===== src/rtl/membus_arbiter.sv =====
// Two-master round-robin arbiter for the single-cycle-handshake memory bus.
// One transaction is granted at a time. The slave response is routed back
// to the owning master. A watchdog aborts transactions the slave never completes.
module membus_arbiter #(
   parameter int unsigned TIMEOUT       = 256,
   parameter logic [31:0] TIMEOUT_RDATA = 32'hDEAD_BEEF
) (
   input  logic        clk,
   input  logic        rst,
   input  logic [31:0] m0_addr,
   input  logic [2:0]  m0_size,
   input  logic        m0_valid,
   input  logic        m0_write,
   input  logic [31:0] m0_wdata,
   output logic [31:0] m0_rdata,
   output logic        m0_ready,
   input  logic [31:0] m1_addr,
   input  logic [2:0]  m1_size,
   input  logic        m1_valid,
   input  logic        m1_write,
   input  logic [31:0] m1_wdata,
   output logic [31:0] m1_rdata,
   output logic        m1_ready,
   output logic [31:0] s_addr,
   output logic [2:0]  s_size,
   output logic        s_write,
   output logic [31:0] s_wdata,
   output logic        s_valid,
   input  logic [31:0] s_rdata,
   input  logic        s_ready,
   output logic [1:0]  gnt,
   output logic        timeout_err
);

   // Counter only has to reach TIMEOUT-1; keep at least one bit when disabled.
   localparam int unsigned    CW       = (TIMEOUT > 2) ? $clog2(TIMEOUT) : 1;
   localparam logic [CW-1:0]  CNT_LAST = CW'((TIMEOUT == 0) ? 0 : TIMEOUT - 1);

   typedef enum logic [1:0] {IDLE, BUSY0, BUSY1} state_t;

   state_t         state, state_nxt;
   logic           ptr, ptr_nxt;
   logic [CW-1:0]  cnt;
   logic           done;
   logic           abort;
   logic [31:0]    done_rdata;

   // State, priority pointer, watchdog count and sticky error flag.
   always_ff @(posedge clk) begin
      if (rst) begin
         state       <= IDLE;
         ptr         <= 1'b0;
         cnt         <= '0;
         timeout_err <= 1'b0;
      end else begin
         state       <= state_nxt;
         ptr         <= ptr_nxt;
         // IDLE always precedes BUSYn, so clearing here zeroes cnt on entry.
         cnt         <= (state == IDLE) ? '0 : cnt + CW'(1);
         timeout_err <= timeout_err | abort;
      end
   end

   // Arbitration, slave mux, completion routing and next-state logic.
   always_comb begin
      state_nxt  = state;
      ptr_nxt    = ptr;
      done       = 1'b0;
      abort      = 1'b0;
      done_rdata = '0;
      s_addr     = '0;
      s_size     = '0;
      s_write    = 1'b0;
      s_wdata    = '0;
      s_valid    = 1'b0;
      gnt        = 2'b00;
      m0_ready   = 1'b0;
      m0_rdata   = '0;
      m1_ready   = 1'b0;
      m1_rdata   = '0;

      case (state)
         IDLE: begin
            if (m0_valid && m1_valid)
               state_nxt = ptr ? BUSY1 : BUSY0;
            else if (m0_valid)
               state_nxt = BUSY0;
            else if (m1_valid)
               state_nxt = BUSY1;
         end
         BUSY0, BUSY1: begin
            s_valid = 1'b1;
            if (state == BUSY1) begin
               s_addr  = m1_addr;
               s_size  = m1_size;
               s_write = m1_write;
               s_wdata = m1_wdata;
               gnt     = 2'b10;
            end else begin
               s_addr  = m0_addr;
               s_size  = m0_size;
               s_write = m0_write;
               s_wdata = m0_wdata;
               gnt     = 2'b01;
            end
            // A real completion takes precedence over a same-cycle watchdog expiry.
            if (s_ready) begin
               done       = 1'b1;
               done_rdata = s_rdata;
            end else if ((TIMEOUT != 0) && (cnt == CNT_LAST)) begin
               done       = 1'b1;
               abort      = 1'b1;
               done_rdata = TIMEOUT_RDATA;
            end
            if (done) begin
               state_nxt = IDLE;
               ptr_nxt   = (state == BUSY0);
               if (state == BUSY1) begin
                  m1_ready = 1'b1;
                  m1_rdata = done_rdata;
               end else begin
                  m0_ready = 1'b1;
                  m0_rdata = done_rdata;
               end
            end
         end
         default: state_nxt = IDLE;
      endcase
   end

endmodule


===== config.mk =====
export PLATFORM = ihp-sg13g2
export DESIGN_NAME = membus_arbiter
export DESIGN_NICKNAME = d
export VERILOG_FILES = /design/src/rtl/membus_arbiter.sv
export SDC_FILE = /design/constraint.sdc
export NUM_CORES = 1
export LEC_CHECK = 0
export BUFFER_PORTS_ARGS = -buffer_cell sg13g2_buf_4
export CORE_MARGIN = 24
export CORE_UTILIZATION = 30
export DETAILED_ROUTE_END_ITERATION = 7
export GPL_ROUTABILITY_DRIVEN = 0
export PLACE_DENSITY = 0.75
export SYNTH_ARGS = -nofsm -noshare
export SYNTH_HDL_FRONTEND = slang
export SYNTH_SLANG_ARGS = --single-unit

===== constraint.sdc =====
create_clock -name clk -period 3.17 [get_ports clk]
set_input_delay 0.634 -clock clk [delete_from_list [all_inputs] [get_ports clk]]
set_output_delay 0.634 -clock clk [all_outputs]
set_load 0.02 [all_outputs]

# After elaboration in Yosys (flattened, before gate mapping)

Cells that the tools add are included.

Register bits after elaboration: 12
Bits of input ports: 173
Output and inout bits: 138

Add/sub/neg operators: 1
Equal/unequal tests: 5
Multiplexer cells: 36
Bitwise operators: 1
Reduce and logical (&&, ||, !) cells: 6

Operators by type and width:

| kind                                                            | count |
|---|---|
| 32-bit 2-to-1 mux                                               | 12 |
| 1-bit 2-to-1 mux                                                | 14 |
| 2-bit 2-to-1 mux                                                | 7 |
| 8-bit by 1-bit adder with 8-bit output, second input constant   | 1 |
| 8-bit == test, second input constant                            | 1 |
| 3-bit 2-to-1 mux                                                | 2 |
| 4-bit by 3-bit != test with 1-bit output, second input constant | 1 |
| 2-bit case mux with 2 select lines                              | 1 |
| 2-bit AND reduction                                             | 2 |
| 2-bit OR reduction                                              | 2 |
| 2-bit by 1-bit == test with 1-bit output, second input constant | 1 |
| 2-bit == test, second input constant                            | 1 |
| 2-bit logical NOT                                               | 1 |
| 2-bit != test, second input constant                            | 1 |
| 1-bit logical AND                                               | 1 |
| 1-bit OR                                                        | 1 |

# Longest topological paths before layout

Gate-level depths: netlist of run 1.

Word-level depth: 6
Mapped depth: 8
Depth with buffers taken out: 6

# Least setup slack after synthesis of run 1

OpenSTA, ideal clock, no wires.

Kind: in2out
Start point: input port s_ready
End point: output port m0_rdata[15]
Arrival time: 1.271 ns
Required time: 2.536 ns
Setup slack: 1.265 ns
Stages on the path: 5
Cells stage by stage: buf_4 -> nor3_2 -> buf_8 -> a21oi_2 -> nor2_1

Longest elaborated chain between the ends: 4
Elaborated cells between the ends (all ways): 6
Classes of those cells: 6 x mux

RTL lines:

| element                                               | line    | source |
|---|---|---|
| start: declaration                                    | 30      | `input logic s_ready,` |
| 32-bit 2-to-1 mux or 1-bit 2-to-1 mux (tied branches) | 107     | `if (s_ready) begin` |
| 32-bit 2-to-1 mux or 1-bit 2-to-1 mux (tied branches) | 118, 82 |  |
| 32-bit 2-to-1 mux *                                   | 115     | `if (done) begin` |
| 32-bit 2-to-1 mux *                                   | 82      | `case (state)` |
| end: declaration                                      | 15      | `output logic [31:0] m0_rdata,` |

Every way passes the cells marked *; elsewhere a longest branch is shown, timed or not. The select of a mux whose other input is x is not followed.

# Worst setup path after layout of run 1

Start point: input port s_ready
End point: output port m1_rdata[24]

Longest elaborated chain between the ends: 4
Elaborated cells between the ends (all ways): 6
Classes of those cells: 6 x mux

RTL lines:

| element                                               | line    | source |
|---|---|---|
| 32-bit 2-to-1 mux or 1-bit 2-to-1 mux (tied branches) | 107     |  |
| 32-bit 2-to-1 mux or 1-bit 2-to-1 mux (tied branches) | 118, 82 |  |
| 32-bit 2-to-1 mux *                                   | 115     |  |
| 32-bit 2-to-1 mux *                                   | 82      |  |
| end: declaration                                      | 22      | `output logic [31:0] m1_rdata,` |

Marks and branches as above.

==> flow_metrics.py, run 1 <==
metrics = {
    "status": {
        "status": "complete, no violations",
    },
    "final_layout": {
        "final_area_mm2": 0.007967,
        "final_core_util": 0.7326,
        "fin_nets": 837,
        "final_common_cell": "buf_4",
        "syn_to_final_growth_pct": 132.9,
        "mostFrequentLayoutCells": "buf_4, nor2_1, inv_1",
        "antenna_cells": 0,
        "layout-drive-gt1-share": 0.5091,
        "finalNonFillerCells": 662,
    },
    "worst_setup_path": {
        "crit_start": "s_ready",
        "slowest_stage": "buf_1",
        "arrival_ns": 1.65,
        "timing.critical_path.mode_cell": "buf_1",
        "path_buf_inv": 5,
        "cp-end-kind": "primary output",
        "regToRegSetupSlack_ns": 1.96,
        "cp_max_fo": 8,
        "endpoint": "m1_rdata[24]",
        "cp.required_ns": 2.54,
        "r2r_start": "state[1]",
        "path_delay_family": "buffers and inverters",
        "cp-start-kind": "primary input",
        "path_cells": "buf_4 > buf_1 > buf_1 > buf_1 > nand2_1 > nor2_1 > buf_4",
        "max_stage_delay_ns": 0.24,
        "r2r.worst_path.cells": 6,
        "r2r_end": "state[1]",
        "crit_type": "in2out",
        "cp.depth": 7,
    },
    "drt": {
        "route.metal4.wl_um": 556,
        "drtPass1Iterations": 4,
        "finalWirelength_um": 22000,
        "ant_nets": 0,
        "post-route-drc-count": 0,
        "route.detailed.wl_per_inst_um": 33.24,
        "metal2_length_um": 11590,
        "via_count": 3404,
        "drtIter0Drc": 196,
        "vias_per_cell": 5.142,
        "route.metal3.wl_um": 9817,
    },
    "floorplanning": {
        "row_count": 27,
        "die_h_um": 154.8,
        "initial_core_util": 0.3145,
        "fp.dieW_um": 154.8,
        "core-area_mm2": 0.01088,
        "taps": 0,
        "dieArea_mm2": 0.02396,
        "ios": 311,
    },
    "clocking": {
        "cts_tree": "built",
        "cts_setup_buffers": 0,
        "path_clk_slew_ns": 0.05,
        "htreeDepth": 1,
        "clock_latency_ns": 0.17,
        "clockRootBuffer": "buf_4",
        "ctsHoldBuffers": 0,
        "cts.repair.resized": 0,
        "cts_buffer_depth": 2,
        "cts_buffers": 3,
        "clock_sinks": 12,
    },
    "synthesis": {
        "synth_comb_area_leader": "compound AO/OA/AOI/OAI gates",
        "synth-compound-area-share": 0.3316,
        "ys_seq_area_frac": 0.1720,
        "synth_top_cell_by_area": "a22oi_1",
        "avgSynthCellArea_um2": 10.46,
        "syn_inst": 327,
        "synth_area_leaders": "a22oi_1, dfrbpq_1, nor2_1",
        "syn-cell-area_mm2": 0.003420,
        "synthDistinctLibCells": 25,
        "ys_ff_latch": 12,
        "synthSimpleGateAreaFrac": 0.2400,
        "synthMuxAreaShare": 0,
        "yosys_warnings": 1,
        "yosysTopAreaCellShare": 0.2159,
        "synth_xor_area_frac": 0.02973,
    },
    "timing": {
        "skew_ns": 0.0009974,
        "drv_fanout": 0,
        "slew_headroom": 0.8478,
        "hold_viol": 0,
        "max_freq_ghz": 0.4388,
        "rsz0062_at_grt": "false",
        "fin_tns_setup_ns": 0,
        "maxSlewViolCount": 0,
        "finalSetupViolCount": 0,
        "period_share": 0.7189,
        "period_needed_ns": 2.279,
        "tightest_slew_ns": 0.3815,
    },
    "grt": {
        "grtUsageTotal": 0.1192,
        "overflow": 0,
        "grt_pass1_wl_um": 30060,
        "antenna_found_initial": 0,
        "grt_max_degree": 9,
        "grt_pass1_vias": 3375,
    },
    "place": {
        "dp_hpwl_um": 20280,
        "place_inst": 659,
        "placed_area_mm2": 0.007923,
        "io_buffers": 310,
    },
    "power_and_ir_drop": {
        "clkPwrFrac": 0.097,
        "swShare": 0.3248,
        "irDropWorstVdd_mv": 1.115,
        "p_int_mw": 0.4709,
        "sequentialPowerShare": 0.306,
        "p_switching_mw": 0.2267,
        "p_per_area_mw_per_mm2": 87.59,
        "p_comb_frac": 0.597,
        "p_leak_nw": 268.0,
    },
    "min_path": {
        "min_path_type": "reg2reg",
    },
    "run": {
        "maxCapViolations": 0,
    },
}
==> logic make-up (layout without fill, tap and decap cells) <==
| logic type | after synthesis | after routing |
|---|---|---|
| and+or+nand+nor | 106 | 106 |
| buffers and inverters | 102 | 426 |
| AOI/OAI and AO/OA | 99 | 99 |
| DFF | 12 | 12 |
| xor gates and xnor gates | 7 | 7 |
| other | 1 | 12 |
==> cell usage after synthesis <==
library cell and count:
a22oi_1 68, a21oi_2 20, xor2_1 5, nor2b_1 1, buf_8 7, buf_1 14
inv_1 71, nor3_1 2, nor3_2 1, nand3_1 5, nor2_1 75, a21oi_1 4
and4_1 1, buf_4 5, a221oi_1 1, dfrbpq_1 12, o21ai_1 6, buf_2 3
xnor2_1 2, nand4_1 3, tiehi 1, nand2_1 14, nand2b_1 3, or2_2 1
inv_2 2
==> per-stage QoR <==
step / hold slack [ns] / power (mW) / worst slack, ns
floorplan: 0.2854 / 0.3770 / 1.265
global placement: 0.2864 / 0.6264 / 0.9295
detailed placement: 0.2959 / 0.6324 / 0.8909
CTS: 0.3195 / 0.6998 / 0.8832
global route: 0.3512 / 0.7299 / 0.7411
finish: 0.3218 / 0.6978 / 0.8910
==> worst register-to-register path: stages, from the launching register on <==
cell and delay [ns]:
dfrbpq_1 0.21, nand2b_1 0.22, inv_2 0.10, buf_1 0.19
o21ai_1 0.12, nand2b_1 0.13, o21ai_1 0.11
==> worst min path at each step <==
stage	slack, ns	start	to	depth (start not counted)
3_3_place_gp	0.29	timeout_err	timeout_err	2
4_1_cts	0.32	timeout_err	timeout_err	2
6_report	0.32	timeout_err	timeout_err	2
5_1_grt	0.35	timeout_err	timeout_err	2
2_1_floorplan	0.29	ptr	ptr	2
3_5_place_dp	0.30	timeout_err	timeout_err	2
==> registers in the layout, summed over array words and instances (netlist names) <==
register and cells:
state 2, timeout_err 1, cnt 8, ptr 1
==> metal layers <==
metal,up-vias,share of wire,global-route usage
Metal5,-,0.0020,0
Metal4,4,0.025,0.002853
Metal3,91,0.45,0.1859
Metal2,1568,0.53,0.3014
Metal1,1741,-,-
==> final cells by class <==
cell class	instances	area, um^2
inverters	73	401.0
tie cells	12	87.09
clock buffers	3	43.55
repair buffers	350	4790
multi-input cells	212	2058
fillers	545	2908
flip-flops and latches	12	587.9
==> power by group through the flow <==
stage                     Clock [mW]  Combinational, mW  Sequential (mW)
after floorplan                    0              0.162            0.215
after global placement             0              0.411            0.216
after detailed placement           0              0.417            0.216
after CTS                     0.0687              0.418            0.213
after global routing          0.0731              0.443            0.214
final                         0.0677              0.417            0.213
No activity file was read; power rests on OpenSTA's default activity.
==> run 2: changes to the inputs <==
Settings changed: PLACE_DENSITY 0.75 to 0.78.
Clock period 3.17 ns to 2.03 ns, I/O delays scaled along.
==> run 2 against run 1 <==
  * Die area unchanged
  * Design area increased by 0.23%
  * Non-clock buffer count increased by 1
  * Combinational power increased by 58%
  * Count of clock-buffer cells in the layout unchanged
  * First-iteration DRC count increased by 28%
  * Worst setup slack got worse by 0.71 ns
  * Sequential share of layout area about the same
  * Worst hold slack got worse by 0.022 ns
  * Largest cell class unchanged
  * Highest routed layer is now Metal4
  * Critical path depth unchanged
  * Sequential cell count unchanged
==> flow_metrics.py, run 2 (synthesis results as in run 1) <==
metrics = {
    "timing": {
        "hold_viol": 0,
        "slew_headroom": 0.8443,
        "skew_ns": 0.002773,
        "finalWorstSetupSlack_ns": 0.1839,
        "maxSlewViolCount": 0,
        "max_freq_ghz": 0.5417,
        "period_share": 0.9094,
        "tightest_slew_ns": 0.3905,
        "period_needed_ns": 1.846,
        "drv_fanout": 0,
        "fin_tns_setup_ns": 0,
        "finalSetupViolCount": 0,
        "hold_ws_ns": 0.2999,
    },
    "drt": {
        "finalWirelength_um": 22410,
        "route.detailed.wl_per_inst_um": 33.81,
        "drtPass1Iterations": 5,
        "post-route-drc-count": 0,
        "via_count": 3471,
        "ant_nets": 0,
        "vias_per_cell": 5.235,
        "drtIter0Drc": 251,
    },
    "clocking": {
        "clock_latency_ns": 0.17,
        "cts_buffers": 3,
        "path_clk_slew_ns": 0.04,
        "cts_buffer_depth": 2,
        "cts_tree": "built",
        "htreeDepth": 1,
        "clockRootBuffer": "buf_4",
        "cts_setup_buffers": 0,
        "clock_sinks": 12,
    },
    "final_layout": {
        "top_regs": "cnt (8), state (2)",
        "final_core_util": 0.7342,
        "final_common_cell": "buf_4",
        "fillers": 536,
        "mostFrequentLayoutCells": "buf_4, nor2_1, inv_1",
        "layout-drive-gt1-share": 0.5158,
        "top_register": "cnt",
        "syn_to_final_growth_pct": 133.5,
        "largest_reg_flops": 8,
        "fin_nets": 838,
        "antenna_cells": 0,
    },
    "power_and_ir_drop": {
        "clkPwrFrac": 0.094,
        "sequentialPowerShare": 0.305,
        "irDropWorstVdd_mv": 3.786,
        "p_int_mw": 0.7367,
        "p_comb_frac": 0.601,
        "finalPower_mw": 1.094,
        "swShare": 0.3263,
        "p_switching_mw": 0.3570,
        "p_per_area_mw_per_mm2": 137.0,
        "p_leak_nw": 268.9,
    },
    "min_path": {
        "worstHoldStart": "timeout_err",
        "min_path_type": "reg2reg",
        "hold_end": "timeout_err",
        "whs_path_depth": 2,
    },
    "worst_setup_path": {
        "r2r.worst_path.cells": 7,
        "crit_type": "reg2out",
        "cp-start-kind": "flip-flop",
        "arrival_ns": 1.44,
        "cp.required_ns": 1.62,
        "r2r_end": "state[1]",
        "r2r_start": "state[0]",
        "regToRegSetupSlack_ns": 0.92,
        "cp_max_fo": 8,
        "cp-end-kind": "primary output",
    },
    "grt": {
        "grt_pass1_wl_um": 30430,
        "grtUsageTotal": 0.1205,
        "grt_pass1_vias": 3403,
        "grt_max_degree": 9,
        "antenna_found_initial": 0,
        "overflow": 0,
    },
    "run": {
        "maxCapViolations": 0,
    },
    "floorplanning": {
        "fp.dieW_um": 154.8,
        "die_h_um": 154.8,
        "initial_core_util": 0.3145,
        "core-area_mm2": 0.01088,
        "row_count": 27,
        "taps": 0,
        "ios": 311,
        "dieArea_mm2": 0.02396,
    },
    "place": {
        "post-place-ws_ns": 0.3226,
        "io_buffers": 310,
        "dp_hpwl_um": 20810,
    },
    "status": {
        "status": "complete, no violations",
    },
}
-- run 2: cell types whose count changed in the layout (fill, tap and decap cells not counted), sizes merged --
| cell | delta |
|---|---|
| buf | +1 |
-- run 2: layout make-up --
cell class	count	area, um^2	share of cell area
flip-flops and latches	12	587.9	0.07362
inverters	73	401.0	0.05022
repair buffers	351	4805	0.6017
clock buffers	3	43.55	0.005453
multi-input cells	212	2061	0.2581
tie cells	12	87.09	0.01091
-- run 2: worst max-delay path, cell delays in order (launching register included) --
cell and delay (ns):
dfrbpq_1 0.23, nand2b_1 0.24, inv_2 0.14, buf_1 0.18, buf_1 0.19, a22oi_1 0.12, inv_1 0.06, buf_4 0.11
-- run 2: stage by stage --
stage	instances	area, um^2
floorplan	338	3500
global placement	660	7936
detailed placement	660	7936
CTS	663	7980
global route	663	7985
finish	663	7985
-- run 2: power groups by stage --
| stage | Sequential [mW] | Clock [mW] | Combinational, mW |
|---|---|---|---|
| finish | 0.333 | 0.103 | 0.658 |
| global route | 0.334 | 0.114 | 0.698 |
| CTS | 0.333 | 0.105 | 0.657 |
| detailed placement | 0.337 | 0 | 0.655 |
| global placement | 0.336 | 0 | 0.644 |
| floorplan | 0.336 | 0 | 0.253 |
-- run 2: timing repair --
item,in CTS,in global routing
hold buffers,0,0
gates resized for setup,0,2
setup endpoints to repair,0,6
-- run 2: worst max-delay path by stage --
stage,from,cells after the start,slack (ns),endpoint
final,state[1],7,0.18,s_wdata[22]
after global routing,state[1],7,-0.00007,s_addr[30]
after CTS,cnt[0],6,0.13,m1_rdata[21]
after detailed placement,cnt[0],6,0.32,m1_rdata[21]
after global placement,cnt[0],6,0.37,m0_rdata[26]
after floorplan,s_ready,5,0.58,m0_rdata[15]
-- run 2: metal layers --
metal,wire (um),vias to the layer above,track usage,share of wire
Metal2,11780,1633,0.3085,0.53
Metal3,9952,92,0.1873,0.44
Metal5,0,-,0,0
Metal4,681,0,0,0.030
Metal1,-,1746,-,-
==> run 3: changes to the inputs <==
Settings changed: REMOVE_ABC_BUFFERS from default to 1.
==> run 3 against run 2 <==
  * Via count is 3.4% lower
  * Worst setup slack better by 0.011 ns
  * Combinational power hardly changed
  * Critical endpoint is now m0_rdata[1]
==> flow_metrics.py, run 3 (synthesis results as in run 1) <==
metrics = {
    "status": {
        "status": "complete, no violations",
    },
    "drt": {
        "finalWirelength_um": 22640,
        "post-route-drc-count": 0,
        "vias_per_cell": 5.013,
        "drtIter0Drc": 187,
        "route.detailed.wl_per_inst_um": 33.84,
        "via_count": 3354,
        "metal2_length_um": 9624,
        "route.metal4.wl_um": 761,
        "route.metal3.wl_um": 12250,
        "ant_nets": 0,
        "drtPass1Iterations": 4,
    },
    "floorplanning": {
        "taps": 0,
        "fp.dieW_um": 154.8,
        "die_h_um": 154.8,
        "dieArea_mm2": 0.02396,
        "initial_core_util": 0.3145,
        "row_count": 27,
        "ios": 311,
        "core-area_mm2": 0.01088,
    },
    "grt": {
        "grt_pass1_vias": 3535,
        "antenna_found_initial": 0,
        "grt_pass1_wl_um": 30950,
        "grt_max_degree": 9,
        "grtUsageTotal": 0.1235,
        "overflow": 0,
    },
    "clocking": {
        "ctsHoldBuffers": 0,
        "path_clk_slew_ns": 0.04,
        "cts_buffers": 3,
        "cts_tree": "built",
        "htreeDepth": 1,
        "clockRootBuffer": "buf_4",
        "clock_latency_ns": 0.17,
        "clock_sinks": 12,
        "cts_buffer_depth": 2,
    },
    "timing": {
        "finalWorstSetupSlack_ns": 0.1947,
        "max_freq_ghz": 0.5449,
        "period_share": 0.9041,
        "maxSlewViolCount": 0,
        "drv_fanout": 0,
        "slew_headroom": 0.8505,
        "skew_ns": 0.001208,
        "hold_viol": 0,
        "period_needed_ns": 1.835,
        "rsz0062_at_grt": "false",
        "finalSetupViolCount": 0,
        "tightest_slew_ns": 0.3748,
    },
    "power_and_ir_drop": {
        "irDropWorstVdd_mv": 1.855,
        "p_leak_nw": 266.2,
        "p_int_mw": 0.7371,
        "p_switching_mw": 0.3570,
        "clkPwrFrac": 0.093,
        "sequentialPowerShare": 0.305,
        "p_per_area_mw_per_mm2": 136.4,
        "swShare": 0.3262,
        "p_comb_frac": 0.602,
    },
    "worst_setup_path": {
        "cp-end-kind": "primary output",
        "r2r_start": "state[1]",
        "path_buf_inv": 2,
        "cp-start-kind": "flip-flop",
        "arrival_ns": 1.43,
        "path_delay_family": "simple AND/OR/NAND/NOR gates",
        "r2r.worst_path.cells": 7,
        "endpoint": "m0_rdata[1]",
        "crit_type": "reg2out",
        "slowest_stage": "dfrbpq_1",
        "regToRegSetupSlack_ns": 0.79,
        "r2r_end": "state[1]",
        "max_stage_delay_ns": 0.25,
        "cp.required_ns": 1.62,
        "crit_start": "cnt[0]",
        "path_cells": "nand4_1 > nor3_2 > buf_1 > a21oi_1 > nor2_1 > buf_4",
        "cp_max_fo": 7,
        "cp.depth": 6,
    },
    "final_layout": {
        "final_common_cell": "buf_4",
        "top_register": "cnt",
        "fin_nets": 844,
        "mostFrequentLayoutCells": "buf_4, nor2_1, inv_1",
        "syn_to_final_growth_pct": 134.6,
        "top_regs": "cnt (8), state (2)",
        "largest_reg_flops": 8,
        "layout-drive-gt1-share": 0.5067,
        "antenna_cells": 0,
        "finalNonFillerCells": 669,
    },
    "place": {
        "dp_hpwl_um": 21020,
        "io_buffers": 310,
        "place_inst": 663,
        "post-place-ws_ns": 0.3499,
    },
    "min_path": {
        "min_path_type": "reg2reg",
    },
    "run": {
        "maxCapViolations": 0,
    },
}
[run 3: power groups by stage]
stage          Clock (mW)  Sequential (mW)  Combinational, mW
6_report            0.102            0.333              0.659
5_1_grt             0.115            0.334              0.702
4_1_cts             0.105            0.333              0.660
3_5_place_dp            0            0.337              0.658
3_3_place_gp            0            0.337              0.647
2_1_floorplan           0            0.336              0.219
[run 3: tightest hold or removal path, cell delays in order (launching register included)]
cell and delay (ns):
dfrbpq_1 0.19, nand2_1 0.04, o21ai_1 0.04
[run 3: layout make-up]
type | count | area [um^2]
repair buffers | 357 | 4843
tie cells | 12 | 87.09
inverters | 73 | 401.0
multi-input cells | 212 | 2063
flip-flops and latches | 12 | 587.9
clock buffers | 3 | 43.55
fillers | 539 | 2850
[run 3: what timing repair did]
| item | CTS | global route |
|---|---|---|
| gates resized for setup | 0 | 2 |
| setup endpoints to repair | 0 | 7 |
| setup buffers | 0 | 3 |
[run 3: worst min-delay path by stage]
stage           startpoint  cells past startpoint           to  slack [ns]
2_1_floorplan          ptr                      2          ptr        0.29
3_3_place_gp   timeout_err                      2  timeout_err        0.30
3_5_place_dp   timeout_err                      2  timeout_err        0.30
4_1_cts        timeout_err                      2  timeout_err        0.31
5_1_grt        timeout_err                      2  timeout_err        0.33
6_report       timeout_err                      2  timeout_err        0.31
[run 3: per-stage QoR]
stage          hold slack [ns]  area [um^2]  utilization  power [mW]  TNS (ns)
2_1_floorplan           0.2854         3133            -      0.5546    -4.480
3_3_place_gp            0.3036         7953       0.7312      0.9835         0
3_5_place_dp            0.2961         7953       0.7312      0.9951         0
4_1_cts                 0.3091         7996       0.7352       1.098         0
5_1_grt                 0.3305         8025       0.7379       1.151         0
6_report                0.3064         8025       0.7379       1.094         0
[run 3: per-layer routing]
layer,part of all wire,up-vias,track usage
Metal2,0.43,1491,0.2594
Metal5,0,-,0
Metal3,0.54,110,0.2342
Metal1,-,1753,-
Metal4,0.034,0,0.001712
